<file path="config.mk">
export PLATFORM = asap7
export DESIGN_NAME = tport_arbiter
export DESIGN_NICKNAME = d
export VERILOG_FILES = /design/src/rtl/tport_pkg.sv /design/src/rtl/tport_tag_fifo.sv /design/src/rtl/tport_arbiter.sv
export SDC_FILE = /design/constraint.sdc
export NUM_CORES = 1
export LEC_CHECK = 0
export ABC_AREA = 1
export BUFFER_PORTS_ARGS = -buffer_cell BUFx2_ASAP7_75t_R
export CAP_MARGIN = 5
export CORE_MARGIN = 1
export CORE_UTILIZATION = 34
export CORNER = TC
export CTS_CLUSTER_SIZE = 20
export DETAILED_ROUTE_END_ITERATION = 7
export GPL_TIMING_DRIVEN = 1
export PLACE_DENSITY = 0.8
export SLEW_MARGIN = 20
export SYNTH_ARGS = -nofsm -noshare
export SYNTH_HDL_FRONTEND = slang
export SYNTH_SLANG_ARGS = --single-unit
</file>
<file path="constraint.sdc">
# times in ps, capacitances in fF
create_clock -name clk -period 260 [get_ports clk]
set_input_delay 0 -clock clk [delete_from_list [all_inputs] [get_ports clk]]
set_output_delay 0 -clock clk [all_outputs]
set_load 0.5 [all_outputs]
</file>
<file path="src/rtl/tport_pkg.sv">
// Shared definitions for the two-master instruction port arbiter.
package tport_pkg;

  localparam logic TP_M0     = 1'b0;
  localparam logic TP_M1     = 1'b1;
  localparam int   TP_DATA_W = 32;
  localparam int   TP_PRIV_W = 2;

  // Pick the master that owns the shared request port this cycle.
  // With nobody requesting the answer still favours the master that would
  // win the next tie, so ready is offered to it without waiting a cycle.
  function automatic logic pick_grant(input logic v0, input logic v1,
                                      input logic rr_last, input logic fixed_prio);
    logic g;
    if (v0 && v1)
      g = fixed_prio ? TP_M0 : ~rr_last;
    else if (v1)
      g = TP_M1;
    else if (v0)
      g = TP_M0;
    else
      g = fixed_prio ? TP_M0 : ~rr_last;
    return g;
  endfunction

endpackage

</file>
<file path="src/rtl/tport_tag_fifo.sv">
// Small FIFO of 1-bit master tags remembering the order requests were granted.
module tport_tag_fifo
  import tport_pkg::*;
#(
  parameter int DEPTHX = 2
) (
  input  logic clk,
  input  logic reset,
  input  logic push,
  input  logic pop,
  input  logic din,
  output logic full,
  output logic empty,
  output logic head
);

  localparam int DEPTH = 1 << DEPTHX;

  logic [DEPTH-1:0]  mem;
  logic [DEPTHX-1:0] wr_ptr;
  logic [DEPTHX-1:0] rd_ptr;
  logic [DEPTHX:0]   count;
  logic              do_push;
  logic              do_pop;

  // A push into a full FIFO is refused even if a pop lands in the same cycle.
  assign do_push = push & ~full;
  assign do_pop  = pop & ~empty;
  assign full    = (count == (DEPTHX+1)'(DEPTH));
  assign empty   = (count == '0);
  assign head    = mem[rd_ptr];

  // Tag storage needs no reset; only the pointers and count define validity.
  always_ff @(posedge clk) begin
    if (do_push)
      mem[wr_ptr] <= din;
  end

  // Pointers wrap naturally at the depth; count tracks occupancy.
  always_ff @(posedge clk) begin
    if (reset) begin
      wr_ptr <= '0;
      rd_ptr <= '0;
      count  <= '0;
    end else begin
      if (do_push)
        wr_ptr <= wr_ptr + 1'b1;
      if (do_pop)
        rd_ptr <= rd_ptr + 1'b1;
      case ({do_push, do_pop})
        2'b10:   count <= count + 1'b1;
        2'b01:   count <= count - 1'b1;
        default: count <= count;
      endcase
    end
  end

endmodule

</file>
<file path="src/rtl/tport_arbiter.sv">
// Shares one in-order instruction memory port between core fetch (M0) and
// debug/loader (M1); responses are steered back using the tag FIFO order.
module tport_arbiter
  import tport_pkg::*;
#(
  parameter int C_OTDEPTHX   = 2,
  parameter bit C_FIXED_PRIO = 1'b0
) (
  input  logic                 clk,
  input  logic                 reset,
  output logic                 m0_treqready,
  input  logic                 m0_treqvalid,
  input  logic [TP_PRIV_W-1:0] m0_treqpriv,
  input  logic [TP_DATA_W-1:0] m0_treqaddr,
  input  logic                 m0_trspready,
  output logic                 m0_trspvalid,
  output logic                 m0_trsprerr,
  output logic [TP_DATA_W-1:0] m0_trspdata,
  output logic                 m1_treqready,
  input  logic                 m1_treqvalid,
  input  logic [TP_PRIV_W-1:0] m1_treqpriv,
  input  logic [TP_DATA_W-1:0] m1_treqaddr,
  input  logic                 m1_trspready,
  output logic                 m1_trspvalid,
  output logic                 m1_trsprerr,
  output logic [TP_DATA_W-1:0] m1_trspdata,
  input  logic                 s_treqready,
  output logic                 s_treqvalid,
  output logic [TP_PRIV_W-1:0] s_treqpriv,
  output logic [TP_DATA_W-1:0] s_treqaddr,
  output logic                 s_trspready,
  input  logic                 s_trspvalid,
  input  logic                 s_trsprerr,
  input  logic [TP_DATA_W-1:0] s_trspdata,
  output logic                 orphan_err
);

  logic grant;
  logic rr_last;
  logic fifo_full;
  logic fifo_empty;
  logic head;
  logic push;
  logic pop;

  tport_tag_fifo #(
    .DEPTHX (C_OTDEPTHX)
  ) u_tags (
    .clk   (clk),
    .reset (reset),
    .push  (push),
    .pop   (pop),
    .din   (grant),
    .full  (fifo_full),
    .empty (fifo_empty),
    .head  (head)
  );

  // Request side: pick a winner and forward it with no added latency.
  always_comb begin
    grant        = pick_grant(m0_treqvalid, m1_treqvalid, rr_last, C_FIXED_PRIO);
    s_treqvalid  = (m0_treqvalid | m1_treqvalid) & ~fifo_full;
    s_treqpriv   = (grant == TP_M1) ? m1_treqpriv : m0_treqpriv;
    s_treqaddr   = (grant == TP_M1) ? m1_treqaddr : m0_treqaddr;
    m0_treqready = s_treqready & ~fifo_full & (grant == TP_M0);
    m1_treqready = s_treqready & ~fifo_full & (grant == TP_M1);
    push         = s_treqvalid & s_treqready;
  end

  // Response side: the oldest outstanding tag decides who sees the response.
  always_comb begin
    s_trspready  = ~fifo_empty & ((head == TP_M1) ? m1_trspready : m0_trspready);
    m0_trspvalid = s_trspvalid & ~fifo_empty & (head == TP_M0);
    m1_trspvalid = s_trspvalid & ~fifo_empty & (head == TP_M1);
    m0_trsprerr  = s_trsprerr;
    m1_trsprerr  = s_trsprerr;
    m0_trspdata  = s_trspdata;
    m1_trspdata  = s_trspdata;
    pop          = s_trspvalid & s_trspready;
  end

  // Remember the last accepted winner so ties alternate; M0 takes the first tie.
  always_ff @(posedge clk) begin
    if (reset)
      rr_last <= TP_M1;
    else if (push)
      rr_last <= grant;
  end

  // A response with nothing outstanding is dropped and flagged until reset.
  always_ff @(posedge clk) begin
    if (reset)
      orphan_err <= 1'b0;
    else if (s_trspvalid && fifo_empty)
      orphan_err <= 1'b1;
  end

endmodule
</file>
Yosys cells after proc, flatten, opt, wreduce, memory -nomap -nowiden

Cells that the tools add are included.

Word-level logic and storage cells: 51
Output and inout bits: 107
Input bits: 109
Flip-flop bits (word level): 13

Magnitude comparators: 3
$add $sub $neg: 4
Bitwise logic cells: 18
Muxes and demuxes: 12
Reduce and logical (&&, ||, !) cells: 5
Equal/unequal tests: 3

Operators with widths:

| cell                                                | count |
|---|---|
| 2-to-1 mux 32 bit                                   | 1 |
| AND 1 bit                                           | 12 |
| < comparator 2 x 3 -> 1 bit, second input constant  | 2 |
| 2-to-1 mux 1 bit                                    | 6 |
| case mux 3 bit (2 select lines)                     | 1 |
| NOT 1 bit                                           | 5 |
| adder 2 x 1 -> 2 bit, second input constant         | 2 |
| bitwise mux 4 bit                                   | 1 |
| adder 3 x 1 -> 3 bit, second input constant         | 1 |
| equality test 3 bit, second input constant          | 1 |
| logical AND 1 bit                                   | 3 |
| logical NOT 3 bit                                   | 1 |
| subtractor 3 x 1 -> 3 bit, second input constant    | 1 |
| binary-select mux 1 bit (select 2 bit)              | 1 |
| demux 1 bit (select 2 bit)                          | 1 |
| equality test 2 x 1 -> 1 bit, second input constant | 1 |
| equality test 2 bit, second input constant          | 1 |
| >= comparator 2 x 1 -> 1 bit, second input constant | 1 |
| 2-to-1 mux 2 bit                                    | 1 |
| nonzero test 2 bit                                  | 1 |
| bitwise OR 1 bit                                    | 1 |

Logic depth before layout (Yosys ltp)

Gate-level depths: netlist of the first run.

Depth in word-level cells: 8
Gate-level depth with buffers: 11
Depth with buffers taken out: 10

Hierarchy

Synthesis of the first run repeated with hierarchy kept, for this count alone.

Cell total of the unflattened synthesis: 280
Area total of the unflattened synthesis: 27.556 um2

By module, submodules not included:

| module         | seq. area each (um2) | area an instance (um2) | cells each | times used |
|---|---|---|---|---|
| tport_arbiter  | 0.583                | 18.677                 | 211        | 1 |
| tport_tag_fifo | 3.208                | 8.879                  | 69         | 1 |

Worst setup path after synthesis of the first run

OpenSTA, ideal clock, no wires.

Path kind: register to register
From: reg u_tags.count[0]
To: reg u_tags.count[2]
Slack: 10.1 ps
Required time: 239.6 ps
Period minus slack after synthesis: 249.9 ps
Buffers on the path: 0
Arrival time: 229.5 ps
Library setup time: 20.4 ps
Stages on the path, launching flop included: 10
Cell sequence: DFFHQNx1 AND3x1 INVx1 NAND2x1 INVx1 OAI21x1 NAND3x1 NAND2x1 AND2x2 NOR2x2

Word-level cells in the longest chain between the ends: 7
Elaborated cells on any way between the ends: 16
Those cells by class: add/sub (2); eq/ne (3); mux (1); bitwise (8); reduce/logical (2)

Ends and longest elaborated chain:

| element                                                                      | line                                       | text |
|---|---|---|
| start: declaration                                                           | tport_tag_fifo.sv:22                       | `logic [DEPTHX:0] count;` |
| start signal: assignment                                                     | tport_tag_fifo.sv:51                       | `2'b10: count <= count + 1'b1;` |
| start signal: assignment                                                     | tport_tag_fifo.sv:52                       | `2'b01: count <= count - 1'b1;` |
| start signal: assignment                                                     | tport_tag_fifo.sv:53                       | `default: count <= count;` |
| equality test 3 bit / logical NOT 3 bit (equally long branches)              | tport_tag_fifo.sv:29, tport_tag_fifo.sv:30 |  |
| NOT 1 bit (on tied branches)                                                 | n/a                                        |  |
| AND 1 bit (on tied branches)                                                 | tport_arbiter.sv:62, tport_arbiter.sv:72   |  |
| AND 1 bit (on tied branches)                                                 | tport_arbiter.sv:67, tport_arbiter.sv:79   |  |
| AND 1 bit (on tied branches)                                                 | tport_tag_fifo.sv:27, tport_tag_fifo.sv:28 |  |
| equality test 2 x 1 -> 1 bit / equality test 2 bit (equally long branches)   | tport_tag_fifo.sv:50                       | `case ({do_push, do_pop})` |
| case mux 3 bit (2 select lines) / nonzero test 2 bit (equally long branches) | n/a                                        |  |

Parallel ways exist; a longest one is shown, timed or not.
A chain may end at the register's enable or synchronous reset.

Worst setup path in the final report of the first run

From: reg u_tags.rd_ptr[1]
To: reg u_tags.count[1]

Word-level cells in the longest chain between the ends: 8
Elaborated cells on any way between the ends: 10
Those cells by class: eq/ne (2); mux (4); bitwise (3); reduce/logical (1)

Ends and longest elaborated chain:

| element                                                                      | line                 | text |
|---|---|---|
| start: declaration                                                           | tport_tag_fifo.sv:21 | `logic [DEPTHX-1:0] rd_ptr;` |
| start signal: assignment                                                     | tport_tag_fifo.sv:49 | `rd_ptr <= rd_ptr + 1'b1;` |
| binary-select mux 1 bit (select 2 bit) (*)                                   | tport_tag_fifo.sv:31 | `assign head = mem[rd_ptr];` |
| 2-to-1 mux 1 bit (implied by the code) (*)                                   | tport_tag_fifo.sv:31 |  |
| 2-to-1 mux 1 bit (*)                                                         | tport_arbiter.sv:72  | `s_trspready = ~fifo_empty & ((head == TP_M1) ? m1_trspready : m0_trspready);` |
| AND 1 bit (*)                                                                | tport_arbiter.sv:72  |  |
| AND 1 bit (*)                                                                | tport_arbiter.sv:79  | `pop = s_trspvalid & s_trspready;` |
| AND 1 bit (*)                                                                | tport_tag_fifo.sv:28 | `assign do_pop = pop & ~empty;` |
| equality test 2 x 1 -> 1 bit / equality test 2 bit (equally long branches)   | tport_tag_fifo.sv:50 |  |
| case mux 3 bit (2 select lines) / nonzero test 2 bit (equally long branches) | n/a                  |  |

Every way passes the cells marked *; elsewhere a longest branch is shown, timed or not. The select of a mux whose other input is x is not followed.

==> results.toml, run 1 <==
[outcome]
status = "completed"

[pwr]
pwr_density_cell_nw_per_um2 = 10900
ir_drop_mv = 2.24
leakage_uw = 0.0281

[die]
io_pins = 216
die_h_um = 10.6
initial_core_util_pct = 35.0
die_area_um2 = 112
rows = 31
coreArea_um2 = 71.4
die_x_um = 10.6

[synth]
yosysSeqAreaShare_pct = 15.2
syn_inst = 263
synth_area_um2 = 25.0
syn_nets = 372
avgSynthCellArea_um2 = 0.0950
ys_types = 23
synth_seq_cells = 13
ys_warn_count = 1

[detailed_routing]
drt-total-wl_um = 641
drtAntennaViolNets = 0
num_vias = 2339
first_pass_iters = 4
wl_per_cell_um = 1.65
drtIter0Drc = 24
drc = 0
viasPerCell = 6.03

[sta]
tightest_slew_ps = 81.6
rsz0062_at_grt = "yes"
max_freq_ghz = 3.85
finalCritPeriodShare_pct = 99.9
skew_ps = 3.07
fin_crit_ps = 260
fin_hold_ws_ps = 0.0153
maxSlewViolCount = 0
hold_viol = 0
setup_viol = 0
relSlewSlack_pct = 74.5

[worst_setup_path]
cp_data_required_time_ps = 291
crit_slowest_cell = "DFFHQNx1"
end_kind = "flip-flop"
critPathArrivalTime_ps = 291
crit_path_frequent_cell = "OAI21x1"
critPathLaunchType = "flip-flop"
crit_path_max_incr_delay_ps = 60
cp_max_fo = 6
worst-setup-path-type = "flip-flop to flip-flop"
cp_cell_sequence = "BUFx6f, BUFx3, OAI21x1, NOR2x1, OAI21x1, AOI21x1, XOR2x2, AO21x2, NOR2x2"

[global_routing]
use_m3_pct = 12.2
grt_max_degree = 35
busiest_layer = "M3"
grt_pass1_wl_mm = 1.02
grt_pass1_vias = 2338
globalRouteOverflowTotal = 0
m2_usage_pct = 11.7
grtUsagem4_pct = 6.90
grt.total_usage_pct = 6.92

[clock_tree]
cts-root-buf = "BUFx2"
clk_latency_ps = 42
cts_buffers = 3
cts_tree = "built"
clkTransAtPathRegs_ps = 27
htreeDepth = 1
clock_sinks = 13
clock_path_buffers = 2

[finish]
final_common_cell = "BUFx2"
nNetsFinal = 436
area_growth_pct = 27.9
final_cell_mix = "BUFx2 (122), AO21x1 (41), AND3x1 (40), INVx1 (16), NOR2x1 (14)"
drive_gt1_share_pct = 51.8
diodes = 0
final_util_pct = 44.7

[placement]
dp_hpwl_um = 556
gp_congestion = 0.594
portBuffers = 116

[min_path]
min_path_type = "input pin to output pin"

[run]
maxCapViolations = 0
==> flip-flops by register name, summed over array words and instances (netlist names) <==
signal / cells
u_tags.rd_ptr: 2
u_tags.mem: 4
u_tags.count: 3
rr_last: 1
orphan_err: 1
u_tags.wr_ptr: 2
==> worst max-delay path: cells and delay by family (launching register included) <==
| kind | cells | cell delay, ps |
|---|---|---|
| compound gates | 4 | 76 |
| flops | 1 | 60 |
| buf+inv | 2 | 48 |
| xor+xnor | 1 | 36 |
| simple gates | 2 | 26 |
==> power breakdown <==
part	leakage (µW)	switching [µW]	internal (µW)	total, µW
combinational	0.0246	94.2	111	205
clock	0.000512	20.8	27.9	48.7
sequential	0.00298	14.1	80.8	94.9
==> synth_stat cells <==
cell      count  area (µm²)
OR3x1         1      0.0875
BUFx6f        1       0.146
INVx1        18       0.787
XOR2x2        1       0.160
INVx2         1      0.0583
NOR2x1       14        1.22
AND2x2        9       0.787
AO21x1       41        3.59
AO21x2        1       0.102
OAI21x1      11        1.28
INVx4         1      0.0875
AND3x1       40        3.50
DFFHQNx1     13        3.79
AOI21x1       7       0.816
NAND3x1       2       0.321
BUFx2        76        5.54
OA21x2        5       0.510
AOI22x1       1       0.146
AND2x4        2       0.292
NAND2x1      12        1.05
INVx3         2       0.146
NOR2x2        3       0.437
BUFx4f        1       0.117
==> timing repair <==
action,CTS,global route
endpoints found under the setup margin,26,38
hold buffers,3,0
endpoints found under the hold margin,5,0
setup buffers,2,5
resized for setup,5,6
pin swaps,3,10
==> layout make-up <==
| class | count | area, µm² |
|---|---|---|
| timing repair buffer | 137 | 10.4 |
| multi-input combinational | 150 | 14.3 |
| clock buffer | 4 | 0.423 |
| fill | 383 | 39.5 |
| inverter | 22 | 1.17 |
| tap | 62 | 1.81 |
| sequential | 13 | 3.81 |
==> metrics by stage <==
step                      total power, µW  worst slack, ps  cells  setup TNS [ps]  area [µm²]
after floorplan                       246             10.1    263               0        25.0
after global routing                  362            -6.38    388           -23.8        31.9
final                                 349            0.366    388               0        31.9
after detailed placement              294            -2.10    374           -2.80        30.5
after CTS                             345             1.07    383               0        31.4
after global placement                292            0.706    374               0        30.5
==> final timing paths <==
path | start | endpoint | slack (ps) | cells past startpoint
min | s_trspdata[12] | m0_trspdata[12] | 0.02 | 0
max | u_tags.rd_ptr[1] | u_tags.count[1] | 0.4 | 9
max reg2reg | u_tags.rd_ptr[1] | u_tags.count[1] | 0.4 | 9
min reg2reg | rr_last | rr_last | 67 | 2
==> cells by family after synthesis <==
logic type	share of synthesized area, %
AOI/OAI and AO/OA	25.8
xor gates and xnor gates	0.642
DFF	15.2
buffers and inverters	27.6
and+or+nand+nor	30.8
==> per-layer routing <==
metal	part of all wire [%]	wire [µm]
M7	0	0
M6	0.31	2
M5	8.3	53
M4	21	132
M3	40	258
M2	30	194
Note: power is estimated with default switching activity, not from simulation.
==> run 2: changes to the inputs <==
CORE_UTILIZATION = 35   (was 34)
PLACE_DENSITY = 0.79   (was 0.8)
SYNTH_HIERARCHICAL = 1   (was unset)
SYNTH_MINIMUM_KEEP_SIZE = 0   (was unset)
clock period = 210 ps   (was 260 ps; I/O delays follow)
==> run 2 against run 1 <==
Total power up 43%. Flip-flop and latch count unchanged. Combinational power up 59%. Fmax down 18%. Critical path depth up 2. Clock-buffer cell count unchanged. Setup slack worse by 110 ps. First-iteration DRC count up 58%. Core utilization up 8.9 points. The run now ends with negative setup slack unresolved. Hold slack about the same. Global-route usage up 0.87 points. Largest power group unchanged. Cell count up 15%.
==> results.toml, run 2 <==
[outcome]
status = "complete, but fails checks"
violations = "negative setup slack"

[die]
initial_core_util_pct = 36.2
die_x_um = 10.9
rows = 32
die_h_um = 10.9
coreArea_um2 = 76.0
io_pins = 216
die_area_um2 = 118

[worst_setup_path]
end_kind = "flip-flop"
cp.depth = 11
critPathArrivalTime_ps = 347
cp_num_buf_inv = 1
crit_slowest_cell = "DFFHQNx1"
critPathLaunchType = "flip-flop"
worst-setup-path-type = "flip-flop to flip-flop"
rr_worst_depth = 11
crit_path_max_incr_delay_ps = 57
cp_data_required_time_ps = 241
crit_family = "simple AND/OR/NAND/NOR gates"
cp_cell_sequence = "BUFx3, AO21x1, AO21x1, NAND2x1, OR2x2, AND4x1, OAI21x1, NAND3x1, NAND2x1, AND2x2, NOR2x1"
cp_max_fo = 4

[finish]
largest_reg_flops = 4
register_area_um2 = 3.79
layoutNonFillerInstCount = 446
diodes = 0
final_common_cell = "BUFx2"
top_register = "u_tags/mem"
nFillCells = 366
area_growth_pct = 48.0
drive_gt1_share_pct = 52.1
reg_top3 = "u_tags/mem (4), u_tags/count (3)"
nNetsFinal = 492
final_cell_mix = "BUFx2 (84), AOI21x1 (73), BUFx3 (70), INVx1 (49), DFFHQNx1 (13)"
multiInputGateArea_um2 = 15.6

[global_routing]
grt.total_usage_pct = 7.79
grt_max_degree = 18
globalRouteOverflowTotal = 0
grt_pass1_wl_mm = 1.22
grt_pass1_vias = 2645

[pwr]
pwr_density_cell_nw_per_um2 = 12200
ir_drop_mv = 3.04
leakage_uw = 0.0404

[detailed_routing]
drc = 0
viasPerCell = 5.96
wl_per_cell_um = 1.76
drtAntennaViolNets = 0
first_pass_iters = 2
drtIter0Drc = 38
drt-total-wl_um = 784
m2_length_um = 254
m4_length_um = 73
dr_wl_m3_um = 371
num_vias = 2657

[placement]
placedCellCount = 412
gp_congestion = 0.505
portBuffers = 116
dp_hpwl_um = 554

[synth]
yosys.area_share.simple_pct = 16.2
yosysSeqAreaShare_pct = 13.8
yosys.area.top_type_share_pct = 30.9
avgSynthCellArea_um2 = 0.0984
synth_compound_area_share_pct = 38.2
synth_area_um2 = 27.6
synth_comb_area_leader = "compound AO/OA/AOI/OAI gates"
synthArstFlopShare_pct = 0
syn_nets = 389
yosys-top-cells-area = "AOI21x1 (31%), BUFx2 (19%), DFFHQNx1 (14%)"
ys_types = 26
yosys.area.top_type = "AOI21x1"
ys.flop_type = "DFFHQNx1"
synth_most_common_cell = "AOI21x1"
yosys-top-cells-count = "AOI21x1 (73), BUFx2 (72), INVx1 (49)"
syn_inst = 280
yosys.area_share.adder_pct = 0
synth_seq_cells = 13
synth-xor-area-share_pct = 1.22
ys_warn_count = 33

[clock_tree]
cts_tree = "built"
clock_path_buffers = 2
cts_buffers = 3
htreeDepth = 1
cts-root-buf = "BUFx2"
clk_latency_ps = 43
clkTransAtPathRegs_ps = 26
clock_sinks = 13

[sta]
tightest_slew_ps = 66.9
fin_hold_ws_ps = 0.0155
fin_setup_tns_ps = -2142
hold_viol = 0
relSlewSlack_pct = 79.1
rsz0062_at_grt = "yes"
setup_viol = 50
finalCritPeriodShare_pct = 151
skew_ps = 3.07
worst_slack_ps = -106
fin_crit_ps = 316
maxSlewViolCount = 0
max_freq_ghz = 3.16

[run]
maxCapViolations = 0

[min_path]
hold_depth = 0
min_path_type = "input pin to output pin"
==> run 2: cell types whose count changed in the layout (fill, tap and decap cells not counted), moves of 9 or more <==
cell,before,now
AND3x1,40,5
AO21x1,41,6
BUFx3,13,70
AOI21x1,7,73
BUFx2,122,84
INVx1,16,49
BUFx6f,2,11
==> run 2: area by class of cell <==
type | instances | area share (%)
Inverter | 52 | 5.86
Multi-Input combinational cell | 140 | 38.2
Tap cell | 64 | 4.57
Clock buffer | 4 | 1.04
Sequential cell | 13 | 9.29
Timing Repair Buffer | 173 | 41.1
==> run 2: worst paths after layout <==
path                         start              end  slack (ps)
hold / removal       s_trspdata[0]   m0_trspdata[0]        0.02
setup reg to reg  u_tags/rd_ptr[1]  u_tags/count[2]        -106
hold reg to reg         orphan_err       orphan_err          53
setup / recovery  u_tags/rd_ptr[1]  u_tags/count[2]        -106
==> run 2: logic make-up after synthesis <==
group	after synthesis
buffers and inverters	127
AOI/OAI and AO/OA	92
and+or+nand+nor	46
DFF	13
xor gates and xnor gates	2
==> run 2: where the power goes <==
group	leakage [µW]	switching (µW)	internal, µW
Combinational	0.0370	138	188
Clock	0.000512	25.3	34.5
Sequential	0.00292	11.7	101
==> run 2: per-stage QoR <==
stage | total power [µW] | util, % | setup slack, ps | area (µm²)
after floorplan | 296 | - | -106 | 27.6
after global placement | 385 | 45.7 | -104 | 34.8
after detailed placement | 388 | 45.7 | -108 | 34.8
after CTS | 495 | 53.0 | -105 | 40.3
after global routing | 517 | 53.6 | -121 | 40.8
final | 499 | 53.6 | -106 | 40.8
==> run 2: repair_timing <==
item,in CTS,in global routing
endpoints found under the setup margin,50,52
hold endpoints to repair,4,0
hold buffers,5,0
setup buffers,14,5
gates cloned,9,2
resized for setup,67,6
pin swaps,16,11
==> run 2: metal layers <==
layer	global-route usage, %	part of all wire [%]	vias to the layer above
M1	-	-	1021
M2	15.2	32	1295
M3	15.9	47	172
M4	2.44	9.3	116
M5	3.68	9.2	47
M6	1.29	1.4	6
M7	0	0	-
==> run 2: worst reg2reg max path: stages, from the launching register on <==
cell	delay, ps
DFFHQNx1	57
BUFx3	24
AO21x1	20
AO21x1	24
NAND2x1	16
OR2x2	24
AND4x1	35
OAI21x1	26
NAND3x1	27
NAND2x1	16
AND2x2	24
NOR2x1	11
==> run 3: changes to the inputs <==
CORE_UTILIZATION = 36   (was 35)
CTS_BUF_LIST = BUFx4_ASAP7_75t_R   (was unset)
PLACE_DENSITY = 0.81   (was 0.79)
==> run 3 against run 2 <==
Register-to-register slack barely moved. Flip-flop and latch count did not move. Clock-buffer cell count fell by 1. Global-route usage rose by 0.27 points. The run still ends with negative setup slack unresolved. Die area fell by 2.3%. Largest power group unchanged. Clock skew fell by 1.3 ps.
==> results.toml, run 3 (synthesis results as in run 2) <==
[outcome]
status = "complete, but fails checks"
violations = "negative setup slack"

[sta]
worst_slack_ps = -107
setup_viol = 50
rsz0062_at_grt = "yes"
relSlewSlack_pct = 79.2
finalCritPeriodShare_pct = 151
fin_crit_ps = 317
hold_viol = 0
max_freq_ghz = 3.15
skew_ps = 1.75
maxSlewViolCount = 0
tightest_slew_ps = 66.6

[finish]
fin_area_um2 = 40.8
nFillCells = 370
area_growth_pct = 48.0
final_cell_mix = "BUFx2 (81), AOI21x1 (73), BUFx3 (68), INVx1 (49), DFFHQNx1 (13)"
top_register = "u_tags/mem"
reg_top3 = "u_tags/mem (4), u_tags/count (3)"
diodes = 0
register_area_um2 = 3.79
nNetsFinal = 492
multiInputGateArea_um2 = 15.6
drive_gt1_share_pct = 52.4
largest_reg_flops = 4
final_common_cell = "BUFx2"
final_util_pct = 54.3

[worst_setup_path]
critPathLaunchType = "flip-flop"
end_kind = "flip-flop"
regToRegSetupSlack_ps = -107
r2r-start = "u_tags/rd_ptr[1]"
worst-setup-path-type = "flip-flop to flip-flop"
timing.rr.end = "u_tags/count[0]"
cp_max_fo = 4
critPathArrivalTime_ps = 362
rr_worst_depth = 10
cp_data_required_time_ps = 255

[clock_tree]
clock_sinks = 13
clock_path_buffers = 2
cts_buffers = 3
clkTransAtPathRegs_ps = 18
clk_latency_ps = 49
cts_tree = "built"
htreeDepth = 1
cts-root-buf = "BUFx4"

[detailed_routing]
drtAntennaViolNets = 0
viasPerCell = 5.87
first_pass_iters = 2
wl_per_cell_um = 1.69
num_vias = 2620
drc = 0
drtIter0Drc = 6
drt-total-wl_um = 752

[die]
coreArea_um2 = 75.1
die_area_um2 = 116
die_x_um = 10.7
rows = 32
die_h_um = 10.7
io_pins = 216
initial_core_util_pct = 36.7

[run]
maxCapViolations = 0

[global_routing]
globalRouteOverflowTotal = 0
busiest_layer = "M3"
grt_pass1_vias = 2605
m2_usage_pct = 15.7
use_m3_pct = 16.7
grt.total_usage_pct = 8.06
grt_pass1_wl_mm = 1.19
grt_max_degree = 18
grtUsagem4_pct = 2.69

[pwr]
pwr_density_cell_nw_per_um2 = 12200
ir_drop_mv = 3.53
leakage_uw = 0.0408
p_total_uw = 499

[min_path]
min_to = "m0_trspdata[5]"
min_path_type = "input pin to output pin"
hold_depth = 0
min_from = "s_trspdata[5]"

[placement]
dp_hpwl_um = 558
dpl_cell_area_um2 = 34.8
portBuffers = 116
gp_congestion = 0.534
place_ws_ps = -110
## run 3: changes by cell type in the layout (fill, tap and decap cells not counted), sizes merged
cell  previous run  this run
INV             52        53
BUF            177       176
## run 3: worst max-delay path: stages (launching register included)
cell,delay (ps)
DFFHQNx1,56
INVx1,17
AO21x1,25
AO21x1,25
NAND2x1,18
OR2x2,24
AND4x1,35
OAI21x1,25
XOR2x1,33
XOR2x2,42
NOR2x2,11
## run 3: routing by layer
layer / share of wire (%) / wire length (µm)
M7: 0 / 0
M6: 1.3 / 10
M5: 8.2 / 62
M4: 12 / 92
M3: 47 / 352
M2: 31 / 234
## run 3: repair_timing
action / 4_1_cts / 5_1_grt
pin swaps: 15 / 14
setup buffers: 19 / 3
hold endpoints to repair: 4 / 0
setup endpoints to repair: 50 / 52
cloned: 9 / 0
hold buffers: 5 / 0
gates resized for setup: 68 / 3
## run 3: report_power, final
part / switching, µW / internal (µW)
sequential: 12.2 / 102
clock: 25.2 / 26.9
combinational: 140 / 193
## run 3: how the worst max path moves through the flow
| stage | start | to | slack [ps] |
|---|---|---|---|
| after floorplan | u_tags/rd_ptr[1] | u_tags/count[0] | -106 |
| after global placement | u_tags/rd_ptr[0] | u_tags/count[0] | -104 |
| after detailed placement | u_tags/rd_ptr[0] | u_tags/count[0] | -110 |
| after CTS | u_tags/rd_ptr[1] | u_tags/count[0] | -107 |
| after global routing | u_tags/rd_ptr[1] | u_tags/count[2] | -120 |
| final | u_tags/rd_ptr[1] | u_tags/count[0] | -107 |
## run 3: metrics by stage
stage | hold WS [ps] | TNS (ps) | instances
floorplan | -5.45 | -871 | 280
global placement | 0.0152 | -808 | 412
detailed placement | 0.0152 | -861 | 412
CTS | 0.0152 | -2365 | 445
global route | 0.0187 | -2989 | 446
finish | 0.0158 | -2448 | 446
## run 3: layout make-up
type	count	area share, %
timing repair buffer	173	41.0
clock buffer	3	0.751
inverter	52	5.86
clock inverter	1	0.143
multi-input combinational	140	38.3
sequential	13	9.30
tap	64	4.58
